===== src/rtl/rx_sync_window.sv =====
// Synchronizes rxbit, shifts decided bits into a 64-bit window on p_1us, and freezes the window on a correlator trigger edge.
// rxbit reaches the decision 3 clk_6M after it settles; all outputs are registered. RX_MAJORITY_VOTE_EN selects a 2-of-3 sample vote.
module rx_sync_window (
   input  logic        clk_6M,
   input  logic        rstz,
   input  logic        p_1us,
   input  logic        rxbit,
   input  logic        correWindow,
   input  logic        pscorr_trgp,
   output logic [63:0] sync_in,
   output logic        sync_valid,
   output logic [63:0] sync_capt,
   output logic        capt_valid,
   output logic [6:0]  fill_cnt,
   output logic        rxbit_s
);

   typedef enum logic [1:0] {IDLE, FILL, HUNT, HOLD} state_t;

   state_t      state_q, state_d;
   logic        rx_meta_q, rx_sync_q, trig_dly_q, rxbit_s_q;
   logic [63:0] sync_in_q, sync_in_d;
   logic [63:0] sync_capt_q, sync_capt_d;
   logic        sync_valid_q, sync_valid_d;
   logic        capt_valid_q, capt_valid_d;
   logic [6:0]  fill_cnt_q, fill_cnt_d;
   logic        decided_bit;
   logic        trig_rise;

`ifdef RX_MAJORITY_VOTE_EN
   logic [2:0] hist_q;

   always_ff @(posedge clk_6M or negedge rstz) begin
      if (!rstz) hist_q <= 3'b000;
      else       hist_q <= {hist_q[1:0], rx_sync_q};
   end

   assign decided_bit = (hist_q[0] & hist_q[1]) | (hist_q[0] & hist_q[2]) | (hist_q[1] & hist_q[2]);
`else
   logic hist_q;

   always_ff @(posedge clk_6M or negedge rstz) begin
      if (!rstz) hist_q <= 1'b0;
      else       hist_q <= rx_sync_q;
   end

   assign decided_bit = hist_q;
`endif

   assign trig_rise = pscorr_trgp & ~trig_dly_q;

   always_ff @(posedge clk_6M or negedge rstz) begin
      if (!rstz) begin
         rx_meta_q    <= 1'b0;
         rx_sync_q    <= 1'b0;
         trig_dly_q   <= 1'b0;
         rxbit_s_q    <= 1'b0;
         state_q      <= IDLE;
         sync_in_q    <= '0;
         sync_capt_q  <= '0;
         sync_valid_q <= 1'b0;
         capt_valid_q <= 1'b0;
         fill_cnt_q   <= '0;
      end else begin
         rx_meta_q    <= rxbit;
         rx_sync_q    <= rx_meta_q;
         trig_dly_q   <= pscorr_trgp;
         if (p_1us) rxbit_s_q <= decided_bit;
         state_q      <= state_d;
         sync_in_q    <= sync_in_d;
         sync_capt_q  <= sync_capt_d;
         sync_valid_q <= sync_valid_d;
         capt_valid_q <= capt_valid_d;
         fill_cnt_q   <= fill_cnt_d;
      end
   end

   always_comb begin
      state_d      = state_q;
      sync_in_d    = sync_in_q;
      sync_capt_d  = sync_capt_q;
      sync_valid_d = sync_valid_q;
      capt_valid_d = capt_valid_q;
      fill_cnt_d   = fill_cnt_q;
      case (state_q)
         IDLE: begin
            fill_cnt_d   = '0;
            sync_valid_d = 1'b0;
            // Opening clears the window; a strobe landing on this cycle is lost.
            if (correWindow) begin
               state_d      = FILL;
               sync_in_d    = '0;
               capt_valid_d = 1'b0;
            end
         end
         default: begin
            if (!correWindow) begin
               state_d      = IDLE;
               sync_valid_d = 1'b0;
               fill_cnt_d   = '0;
            end else begin
               if (p_1us) begin
                  sync_in_d = {decided_bit, sync_in_q[63:1]};
                  if (fill_cnt_q != 7'd64) fill_cnt_d = fill_cnt_q + 7'd1;
               end
               if (state_q == FILL && p_1us && fill_cnt_q == 7'd63) begin
                  state_d      = HUNT;
                  sync_valid_d = 1'b1;
               end
               // Capture the window as it stood before this cycle's shift.
               if (state_q == HUNT && trig_rise) begin
                  state_d      = HOLD;
                  sync_capt_d  = sync_in_q;
                  capt_valid_d = 1'b1;
               end
            end
         end
      endcase
   end

   assign sync_in    = sync_in_q;
   assign sync_valid = sync_valid_q;
   assign sync_capt  = sync_capt_q;
   assign capt_valid = capt_valid_q;
   assign fill_cnt   = fill_cnt_q;
   assign rxbit_s    = rxbit_s_q;

endmodule


===== config.mk =====
export PLATFORM = asap7
export DESIGN_NAME = rx_sync_window
export DESIGN_NICKNAME = d
export VERILOG_FILES = /design/src/rtl/rx_sync_window.sv
export SDC_FILE = /design/constraint.sdc
export NUM_CORES = 1
export LEC_CHECK = 0
export BUFFER_PORTS_ARGS = -buffer_cell BUFx4_ASAP7_75t_R
export CELL_PAD_IN_SITES_DETAIL_PLACEMENT = 2
export CELL_PAD_IN_SITES_GLOBAL_PLACEMENT = 2
export CORE_MARGIN = 2
export CORE_UTILIZATION = 38
export CORNER = WC
export CTS_CLUSTER_SIZE = 14
export DETAILED_ROUTE_END_ITERATION = 10
export PLACE_DENSITY_LB_ADDON = 0.1
export SLEW_MARGIN = 20
export SYNTH_ARGS = -nofsm -noshare
export SYNTH_HDL_FRONTEND = slang
export SYNTH_SLANG_ARGS = --single-unit

===== constraint.sdc =====
# times in ps, capacitances in fF
create_clock -name clk_6M -period 435 [get_ports clk_6M]
set_input_delay 21.75 -clock clk_6M [delete_from_list [all_inputs] [get_ports clk_6M]]
set_output_delay 21.75 -clock clk_6M [all_outputs]
set_load 2 [all_outputs]

After elaboration in Yosys (flattened, before gate mapping)
Index checks and enable logic that the tools add are counted.

cells by class
  add/subtract/negate cells = 1
  $mul = 0
  divide/modulo/power cells = 0
  magnitude comparators = 0
  equality and inequality tests = 9
  shift operators = 0
  muxes and demuxes = 20
  bitwise logic cells = 3
  reductions and logical operators = 11

operators by type and width
  operator               count
  $mux W64               4
  $mux W7                4
  $mux W2                5
  $reduce_and A2 Y1      4
  $add A7 B1 Y7 const B  1
  $eq A7 B6 Y1 const B   1
  $mux W1                7
  $ne A7 B7 Y1 const B   1
  $ne A3 B1 Y1 const B   2
  $ne A4 B1 Y1 const B   1
  $reduce_bool A2 Y1     2
  $logic_and A1 B1 Y1    3
  $ne A3 B2 Y1 const B   1
  $reduce_and A3 Y1      1
  $eq A2 B1 Y1 const B   1
  $eq A2 B2 Y1 const B   1
  $logic_not A2 Y1       1
  $ne A2 B2 Y1 const B   1
  $not A1 Y1             2
  $and A1 B1 Y1          1

word-level totals
  bits in registers = 144
  latch bits = 0
  bits in writable memories = 0
  ROM bits = 0
  logic and storage cells = 55
  memories kept = 0

Logic depth before layout (Yosys ltp)
Gate-level depths: netlist of run 1.

  depth in word-level cells = 7
  depth in mapped cells = 6
  depth with buffers taken out = 4

Worst setup path before layout of run 1
OpenSTA, ideal clock, no wires.

  path kind = flip-flop to flip-flop
  from = reg state_q[0]
  to = reg sync_capt_q[14] (netlist: sync_capt[14])
  arrival = 340.2 ps
  data required time = 400.8 ps
  path slack = 60.6 ps
  cell stages (with the launch flop) = 6
  clock period less this slack = 374.4 ps
  path through = DFFASRHQNx1 AND4x1 BUFx2 BUFx2 AO21x1 OA21x2

on the way
  cells in the longest elaborated chain, start to end = 3

RTL lines
  what                                                      line     RTL
  start, declared                                           20       state_t state_q, state_d;
  start signal, assigned                                    69       state_q <= state_d;
  $eq A2 B2 Y1 / $logic_not A2 Y1 (equally long branches)   111, 85
  $logic_and A1 B1 Y1 / $not A1 Y1 (equally long branches)  n/a
  $reduce_and A3 Y1 (no source line) (*)                    n/a
  end signal, assigned                                      71       sync_capt_q <= sync_capt_d;
  end, declared                                             23       logic [63:0] sync_capt_q, sync_capt_d;

Mark *: on every way between the ends. The rest lies on a longest branch, timed or not.
A chain may end at the register's enable or synchronous reset.

Worst setup path after layout of run 1
  from = reg state_q[1]
  to = reg sync_capt_q[24] (netlist: sync_capt[24])

The elaborated chain is that of the path after synthesis.

==> results.json, run 1 <==
{
  "status": "finished, final reports clean",
  "path_max_fanout": 30,
  "r2r_end": "sync_capt[24]",
  "fin_tns_setup_ps": 0,
  "die_w_microns": 19.3,
  "final_cells": 984,
  "clock_path_buffers": 2,
  "clkSinkCount": 144,
  "dp_cells": 934,
  "drtAntennaViolNets": 0,
  "hold_end": "state_q[0]",
  "dieArea_sq_um": 373,
  "gr-total-overflow": 0,
  "hold_depth": 5,
  "worstSkewPairLatency_ps": 123,
  "path_class": "reg2reg",
  "drv_slew": 0,
  "initial_core_util_pct": 38.7,
  "leakagePower_nw": 1540,
  "crit_path_end_kind": "flip-flop",
  "cts_buffers": 17,
  "grt_usage_pct": 7.52,
  "critPathLaunchType": "flip-flop",
  "nets": 865,
  "r2r_start": "state_q[1]",
  "wirelength_microns": 2310,
  "vias": 6232,
  "m4_usage_pct": 2.84,
  "io_buffers": 143,
  "fp-row-count": 56,
  "synth_cell_types": 24,
  "drt-vias-per-instance": 6.33,
  "critPathLaunch": "state_q[1]",
  "worst_pin_slew_ps": 208,
  "top_level_ports": 144,
  "hold_buffers": 18,
  "fmax_ghz": 2.55,
  "gr-usage-m3_pct": 16.4,
  "hp-class": "in2reg",
  "cts-root-buf": "BUFx4",
  "cts_setup_buffers": 0,
  "dp_hpwl_microns": 1640,
  "gp_congestion": 0.541,
  "crit_required_ps": 524,
  "relSlewSlack_pct": 35.1,
  "vdd_drop_max_mv": 1.86,
  "rsz0062_at_grt": "no",
  "area_delta_synth_final_pct": 33.4,
  "ff2ff_setup_slack_ps": 43,
  "crit_chain": "INVx3, BUFx2, AO21x1, OA21x2",
  "cap_violations": 0,
  "n_fill_cell": 1501,
  "min-delay-start": "correWindow",
  "use_m2_pct": 15.2,
  "drive_gt1_share_pct": 32.7,
  "coreArea_sq_um": 230,
  "grt_max_degree": 65,
  "syn_inst": 555,
  "grt_pass1_wl_microns": 3550,
  "ys_warn_count": 1,
  "die_h_microns": 19.3,
  "fin_crit_sh_pct": 90.2,
  "wire_per_inst_microns": 2.35,
  "avgSynthCellArea_sq_um": 0.160,
  "grt_pass1_vias": 6320,
  "critical_path.slowest_cell": "DFFASRHQNx1",
  "hold_viol": 0,
  "finalClockSkew_ps": 8.63,
  "cts_tree": "done",
  "ys_seq_area_share_pct": 61.3,
  "gr-max-usage-layer": "M3",
  "mostFrequentLayoutCells": "144 x DFFASRHQNx1, 144 x TIEHIx1, 143 x BUFx4",
  "setup_viol": 0,
  "syn_area_sq_um": 89.1,
  "antenna_cells": 0,
  "first_pass_iters": 2,
  "drc_errors": 0,
  "clkSlewWorstSetupHoldPaths_ps": 24,
  "critPathMaxStageDelay_ps": 133,
  "layout_min_cycle_time_ps": 392,
  "ys_ff_latch": 144,
  "p_per_area_nw_per_um2": 4600,
  "arrival_ps": 481,
  "drt_iter0_drc": 135,
  "cts_htree_levels": 4,
  "r2r_cells": 4
}
==> cell usage after synthesis <==
library cell	n	area, sq um
AND2x2	2	0.175
AND3x1	7	0.612
AND4x1	1	0.102
AO21x1	67	5.86
AO22x2	1	0.146
AOI21x1	4	0.467
BUFx2	22	1.60
BUFx3	13	1.14
DFFASRHQNx1	144	54.6
INVx1	141	6.17
INVx2	2	0.117
NAND2x1	8	0.700
NOR2x1	1	0.0875
OA21x2	66	6.74
OAI21x1	1	0.117
OAI22x1	64	9.33
OR2x2	1	0.0875
OR2x4	1	0.117
OR3x1	3	0.262
OR4x1	2	0.204
OR4x2	1	0.117
OR5x1	1	0.117
TIEHIx1	1	0.0437
XNOR2x2	1	0.160
==> power breakdown <==
group	switching, mW	leakage [nW]	internal (mW)
sequential	0.00236	268	0.184
clock	0.118	106	0.183
combinational	0.0358	1160	0.0218
total	0.156	1540	0.389
==> critical path: cells and delay by family, from the launching register on <==
kind | cells | cell delay, ps
flip-flops | 1 | 133
AO/OA/AOI/OAI | 2 | 85
buffers and inverters | 2 | 130
==> logic make-up after synthesis <==
family | synth area share, %
AO/OA/AOI/OAI | 25.4
XOR/XNOR | 0.180
buffers and inverters | 10.1
flip-flops | 61.3
other | 0.0491
AND/OR/NAND/NOR | 2.90
==> sequential cells by signal, indices dropped and copies added, names as in the netlist <==
signal and count:
rxbit_s 1, sync_in 64, capt_valid 1, sync_valid 1, state_q 2, decided_bit 1
sync_capt 64, fill_cnt 7, trig_dly_q 1, rx_meta_q 1, rx_sync_q 1
==> area by class of cell <==
| type | instances | area [sq um] | area share, % |
|---|---|---|---|
| Clock buffer | 26 | 4.86 | 4.09 |
| Tap cell | 112 | 3.27 | 2.75 |
| Tie cell | 144 | 6.30 | 5.30 |
| Timing Repair Buffer | 177 | 17.6 | 14.8 |
| Inverter | 143 | 6.31 | 5.31 |
| Multi-Input combinational cell | 232 | 25.4 | 21.4 |
| Clock inverter | 6 | 0.496 | 0.417 |
| Sequential cell | 144 | 54.6 | 46.0 |
==> per-layer routing <==
metal / vias up / part of all wire, % / wire length, microns
M1: 2250 / - / -
M2: 3596 / 37 / 848
M3: 291 / 52 / 1210
M4: 95 / 7.1 / 165
M5: 0 / 3.8 / 87
M6: 0 / 0 / 0
M7: - / 0 / 0
==> through the flow <==
step	utilization [%]	hold WS (ps)	area (sq um)	worst slack (ps)	total power, mW
2_1_floorplan	-	-6.50	95.3	60.6	0.226
3_3_place_gp	48.7	37.9	112	63.8	0.246
3_5_place_dp	48.7	37.6	112	54.5	0.247
4_1_cts	51.6	6.66	119	45.2	0.551
5_1_grt	51.6	10.5	119	31.5	0.565
6_report	51.6	15.4	119	42.7	0.547
==> how the worst max path moves through the flow <==
stage	end
3_3_place_gp	sync_capt[25]
5_1_grt	sync_capt[24]
2_1_floorplan	sync_capt[14]
4_1_cts	sync_capt[24]
6_report	sync_capt[24]
3_5_place_dp	sync_capt[29]
No activity file was read; power rests on OpenSTA's default activity.
==> run 2, diff against run 1 <==
--- a/config.mk
+++ b/config.mk
@@ -8,7 +8,7 @@
 export BUFFER_PORTS_ARGS = -buffer_cell BUFx4_ASAP7_75t_R
 export CELL_PAD_IN_SITES_DETAIL_PLACEMENT = 2
 export CELL_PAD_IN_SITES_GLOBAL_PLACEMENT = 2
-export CORE_MARGIN = 2
+export CORE_MARGIN = 0.5
 export CORE_UTILIZATION = 38
 export CORNER = WC
 export CTS_CLUSTER_SIZE = 14
==> results.json, run 2 (synthesis results as in run 1) <==
{
  "routedLengthm2_microns": 777,
  "fp-row-count": 56,
  "vias": 6248,
  "finalClockSkew_ps": 10.2,
  "clock_path_buffers": 2,
  "mostFrequentLayoutCells": "144 x DFFASRHQNx1, 144 x TIEHIx1, 143 x BUFx4",
  "place_area_sq_um": 112,
  "die_w_microns": 16.3,
  "worst_pin_slew_ps": 171,
  "path_max_fanout": 28,
  "io_buffers": 143,
  "critPathLaunchType": "flip-flop",
  "initial_core_util_pct": 38.7,
  "gr-usage-m3_pct": 21.2,
  "critPathLaunch": "state_q[1]",
  "nets": 867,
  "cts_buffers": 17,
  "die_h_microns": 16.3,
  "worst_slack_ps": 44.9,
  "r2r_cells": 4,
  "p_per_area_nw_per_um2": 4470,
  "drive_gt1_share_pct": 32.8,
  "crit_path_end_kind": "flip-flop",
  "rsz0062_at_grt": "no",
  "wire_per_inst_microns": 2.10,
  "grt_usage_pct": 9.83,
  "dp_hpwl_microns": 1400,
  "layout_min_cycle_time_ps": 390,
  "r2r_end": "sync_capt[26]",
  "r2r_start": "state_q[1]",
  "clkSlewWorstSetupHoldPaths_ps": 26,
  "path_class": "reg2reg",
  "use_m2_pct": 21.3,
  "coreArea_sq_um": 230,
  "m4_usage_pct": 2.86,
  "leakagePower_nw": 1530,
  "drc_errors": 0,
  "antenna_cells": 0,
  "hold_viol": 0,
  "crit_required_ps": 524,
  "drt-vias-per-instance": 6.34,
  "status": "finished, final reports clean",
  "ff2ff_setup_slack_ps": 45,
  "cts_htree_levels": 4,
  "gr-total-overflow": 0,
  "hold_slack_ps": 6.17,
  "design_area_sq_um": 119,
  "drv_slew": 0,
  "hold_buffers": 18,
  "hp-class": "in2async",
  "cts_tree": "done",
  "worstSkewPairLatency_ps": 124,
  "grt_max_degree": 75,
  "fin_tns_setup_ps": 0,
  "gr-max-usage-layer": "M2",
  "fmax_ghz": 2.56,
  "route.m3.wl_microns": 1100,
  "grt_pass1_vias": 6377,
  "first_pass_iters": 3,
  "clkSinkCount": 144,
  "wirelength_microns": 2070,
  "cts-root-buf": "BUFx4",
  "gp_congestion": 0.539,
  "dieArea_sq_um": 266,
  "dp_slack_ps": 52.4,
  "vdd_drop_max_mv": 2.34,
  "drt_iter0_drc": 156,
  "arrival_ps": 479,
  "area_delta_synth_final_pct": 33.3,
  "relSlewSlack_pct": 46.5,
  "fin_crit_sh_pct": 89.7,
  "cts_setup_buffers": 0,
  "grt_pass1_wl_microns": 3330,
  "wl_m4_microns": 132,
  "drtAntennaViolNets": 0,
  "p_total_mw": 0.530,
  "setup_viol": 0,
  "cap_violations": 0,
  "top_level_ports": 144
}
[run 2: metrics by stage]
step                      cells  util (%)
after detailed placement    936      48.7
after global placement      936      48.7
after floorplan             698         -
after CTS                   986      51.5
after global routing        986      51.5
final                       986      51.5
[run 2: worst max path at each step]
stage | slack [ps] | end | cells past startpoint
floorplan | 61 | sync_capt[14] | 5
global placement | 62 | state_q[1] | 4
detailed placement | 52 | state_q[1] | 4
CTS | 49 | state_q[0] | 4
global route | 34 | sync_capt[20] | 4
finish | 45 | sync_capt[26] | 4
[run 2: area by class of cell]
class,count,area (sq um)
Fill cell,1522,112
Sequential cell,144,54.6
Multi-Input combinational cell,232,25.4
Timing Repair Buffer,179,17.8
Inverter,143,6.31
Tie cell,144,6.30
Clock buffer,22,4.10
Tap cell,112,3.27
Clock inverter,10,0.933
[run 2: worst max-delay path, stage by stage, from the launching register on]
cell and delay [ps]:
DFFASRHQNx1 135, INVx3 30, BUFx2 97, AO21x1 50, OA21x2 33
[run 2: per-layer routing]
layer / up-vias / share of wire [%]
M1: 2254 / -
M2: 3620 / 38
M3: 282 / 53
M4: 92 / 6.4
M5: 0 / 3.1
M6: 0 / 0
M7: - / 0
[run 2: power breakdown]
group | switching (mW) | leakage [nW] | internal (mW) | total, mW
Clock | 0.124 | 98.8 | 0.161 | 0.285
Combinational | 0.0354 | 1160 | 0.0222 | 0.0588
Sequential | 0.00223 | 268 | 0.184 | 0.187
Total | 0.162 | 1530 | 0.367 | 0.530
==> run 3, diff against run 2 <==
--- a/config.mk
+++ b/config.mk
@@ -14,6 +14,7 @@
 export CTS_CLUSTER_SIZE = 14
 export DETAILED_ROUTE_END_ITERATION = 10
 export PLACE_DENSITY_LB_ADDON = 0.1
+export REMOVE_ABC_BUFFERS = 1
 export SLEW_MARGIN = 20
 export SYNTH_ARGS = -nofsm -noshare
 export SYNTH_HDL_FRONTEND = slang
==> results.json, run 3 (synthesis results as in run 1) <==
{
  "initial_core_util_pct": 38.7,
  "mostFrequentLayoutCells": "144 x DFFASRHQNx1, 144 x TIEHIx1, 143 x BUFx4",
  "antenna_cells": 0,
  "fp-row-count": 56,
  "gr-usage-m3_pct": 20.3,
  "drtAntennaViolNets": 0,
  "grt_usage_pct": 9.41,
  "dieArea_sq_um": 266,
  "fin_crit_sh_pct": 89.4,
  "routedLengthm2_microns": 742,
  "first_pass_iters": 4,
  "drc_errors": 0,
  "gp_congestion": 0.533,
  "p_per_area_nw_per_um2": 4450,
  "m4_usage_pct": 2.33,
  "design_area_sq_um": 119,
  "fin_tns_setup_ps": 0,
  "gr-max-usage-layer": "M2",
  "cts_tree": "done",
  "worst_pin_slew_ps": 195,
  "r2r_end": "sync_in[2]",
  "grt_max_degree": 59,
  "relSlewSlack_pct": 39.0,
  "die_h_microns": 16.3,
  "worstSkewPairLatency_ps": 122,
  "finalClockSkew_ps": 8.25,
  "vias": 6167,
  "wl_m4_microns": 124,
  "nets": 869,
  "wire_per_inst_microns": 2.00,
  "area_delta_synth_final_pct": 33.9,
  "clkSlewWorstSetupHoldPaths_ps": 24,
  "drive_gt1_share_pct": 32.9,
  "crit_path_end_kind": "flip-flop",
  "r2r_cells": 4,
  "hold_buffers": 17,
  "coreArea_sq_um": 230,
  "cap_violations": 0,
  "layout_min_cycle_time_ps": 389,
  "drv_slew": 0,
  "critPathLaunch": "state_q[1]",
  "crit_required_ps": 514,
  "die_w_microns": 16.3,
  "place_area_sq_um": 113,
  "path_class": "reg2reg",
  "route.m3.wl_microns": 1050,
  "wirelength_microns": 1980,
  "rsz0062_at_grt": "no",
  "dp_hpwl_microns": 1410,
  "path_max_fanout": 14,
  "top_level_ports": 144,
  "leakagePower_nw": 1550,
  "cts_htree_levels": 4,
  "arrival_ps": 468,
  "cts_buffers": 17,
  "drt_iter0_drc": 115,
  "status": "finished, final reports clean",
  "r2r_start": "state_q[1]",
  "vdd_drop_max_mv": 2.04,
  "cts_setup_buffers": 0,
  "hold_viol": 0,
  "clock_path_buffers": 2,
  "setup_viol": 0,
  "drt-vias-per-instance": 6.25,
  "cts-root-buf": "BUFx4",
  "hp-class": "in2async",
  "ff2ff_setup_slack_ps": 46,
  "grt_pass1_wl_microns": 3220,
  "use_m2_pct": 20.6,
  "fmax_ghz": 2.57,
  "critPathLaunchType": "flip-flop",
  "clkSinkCount": 144,
  "io_buffers": 143,
  "gr-total-overflow": 0,
  "grt_pass1_vias": 6272
}
## run 3: cell types whose count changed in the layout (fill, tap and decap cells not counted), sizes merged
cell  before  now
BUF      201  204
INV      153  151
## run 3: cell type report
type | instances | area, sq um
well taps | 112 | 3.27
inverters | 143 | 6.31
clock buffers | 23 | 4.37
flip-flops and latches | 144 | 54.6
clock inverters | 8 | 0.627
repair buffers | 181 | 18.3
fillers | 1519 | 111
multi-input cells | 232 | 25.4
tie cells | 144 | 6.30
## run 3: worst max path at each step
| stage | endpoint | slack [ps] | cells after the start |
|---|---|---|---|
| after floorplan | sync_capt[0] | -402 | 3 |
| after global placement | state_q[1] | 61 | 4 |
| after detailed placement | sync_in[31] | 54 | 4 |
| after CTS | sync_in[45] | 48 | 4 |
| after global routing | sync_in[43] | 36 | 4 |
| final | sync_in[2] | 46 | 4 |
## run 3: stage by stage
stage	worst slack (ps)	std cells	power, mW	util [%]	hold slack [ps]
2_1_floorplan	-402	663	0.223	-	-6.50
3_3_place_gp	60.9	939	0.247	49.0	40.4
3_5_place_dp	53.7	939	0.248	49.0	40.4
4_1_cts	47.6	987	0.535	51.8	1.25
5_1_grt	36.4	987	0.549	51.8	2.87
6_report	46.0	987	0.531	51.8	1.70
## run 3: metal layers
metal | vias to the layer above | share of wire [%]
M4 | 89 | 6.3
M5 | 0 | 3.1
M3 | 290 | 53
M2 | 3531 | 38
M7 | - | 0
M1 | 2257 | -
M6 | 0 | 0
## run 3: critical path, cell delays in order (launching register included)
cell	delay, ps
DFFASRHQNx1	132
AO21x1	49
AND2x2	70
BUFx6f	62
OAI22x1	26
## run 3: report_power, final
group	switching, mW	internal [mW]	total (mW)
registers	0.00227	0.184	0.187
logic	0.0351	0.0232	0.0594
clock network	0.117	0.167	0.284
total	0.154	0.375	0.531
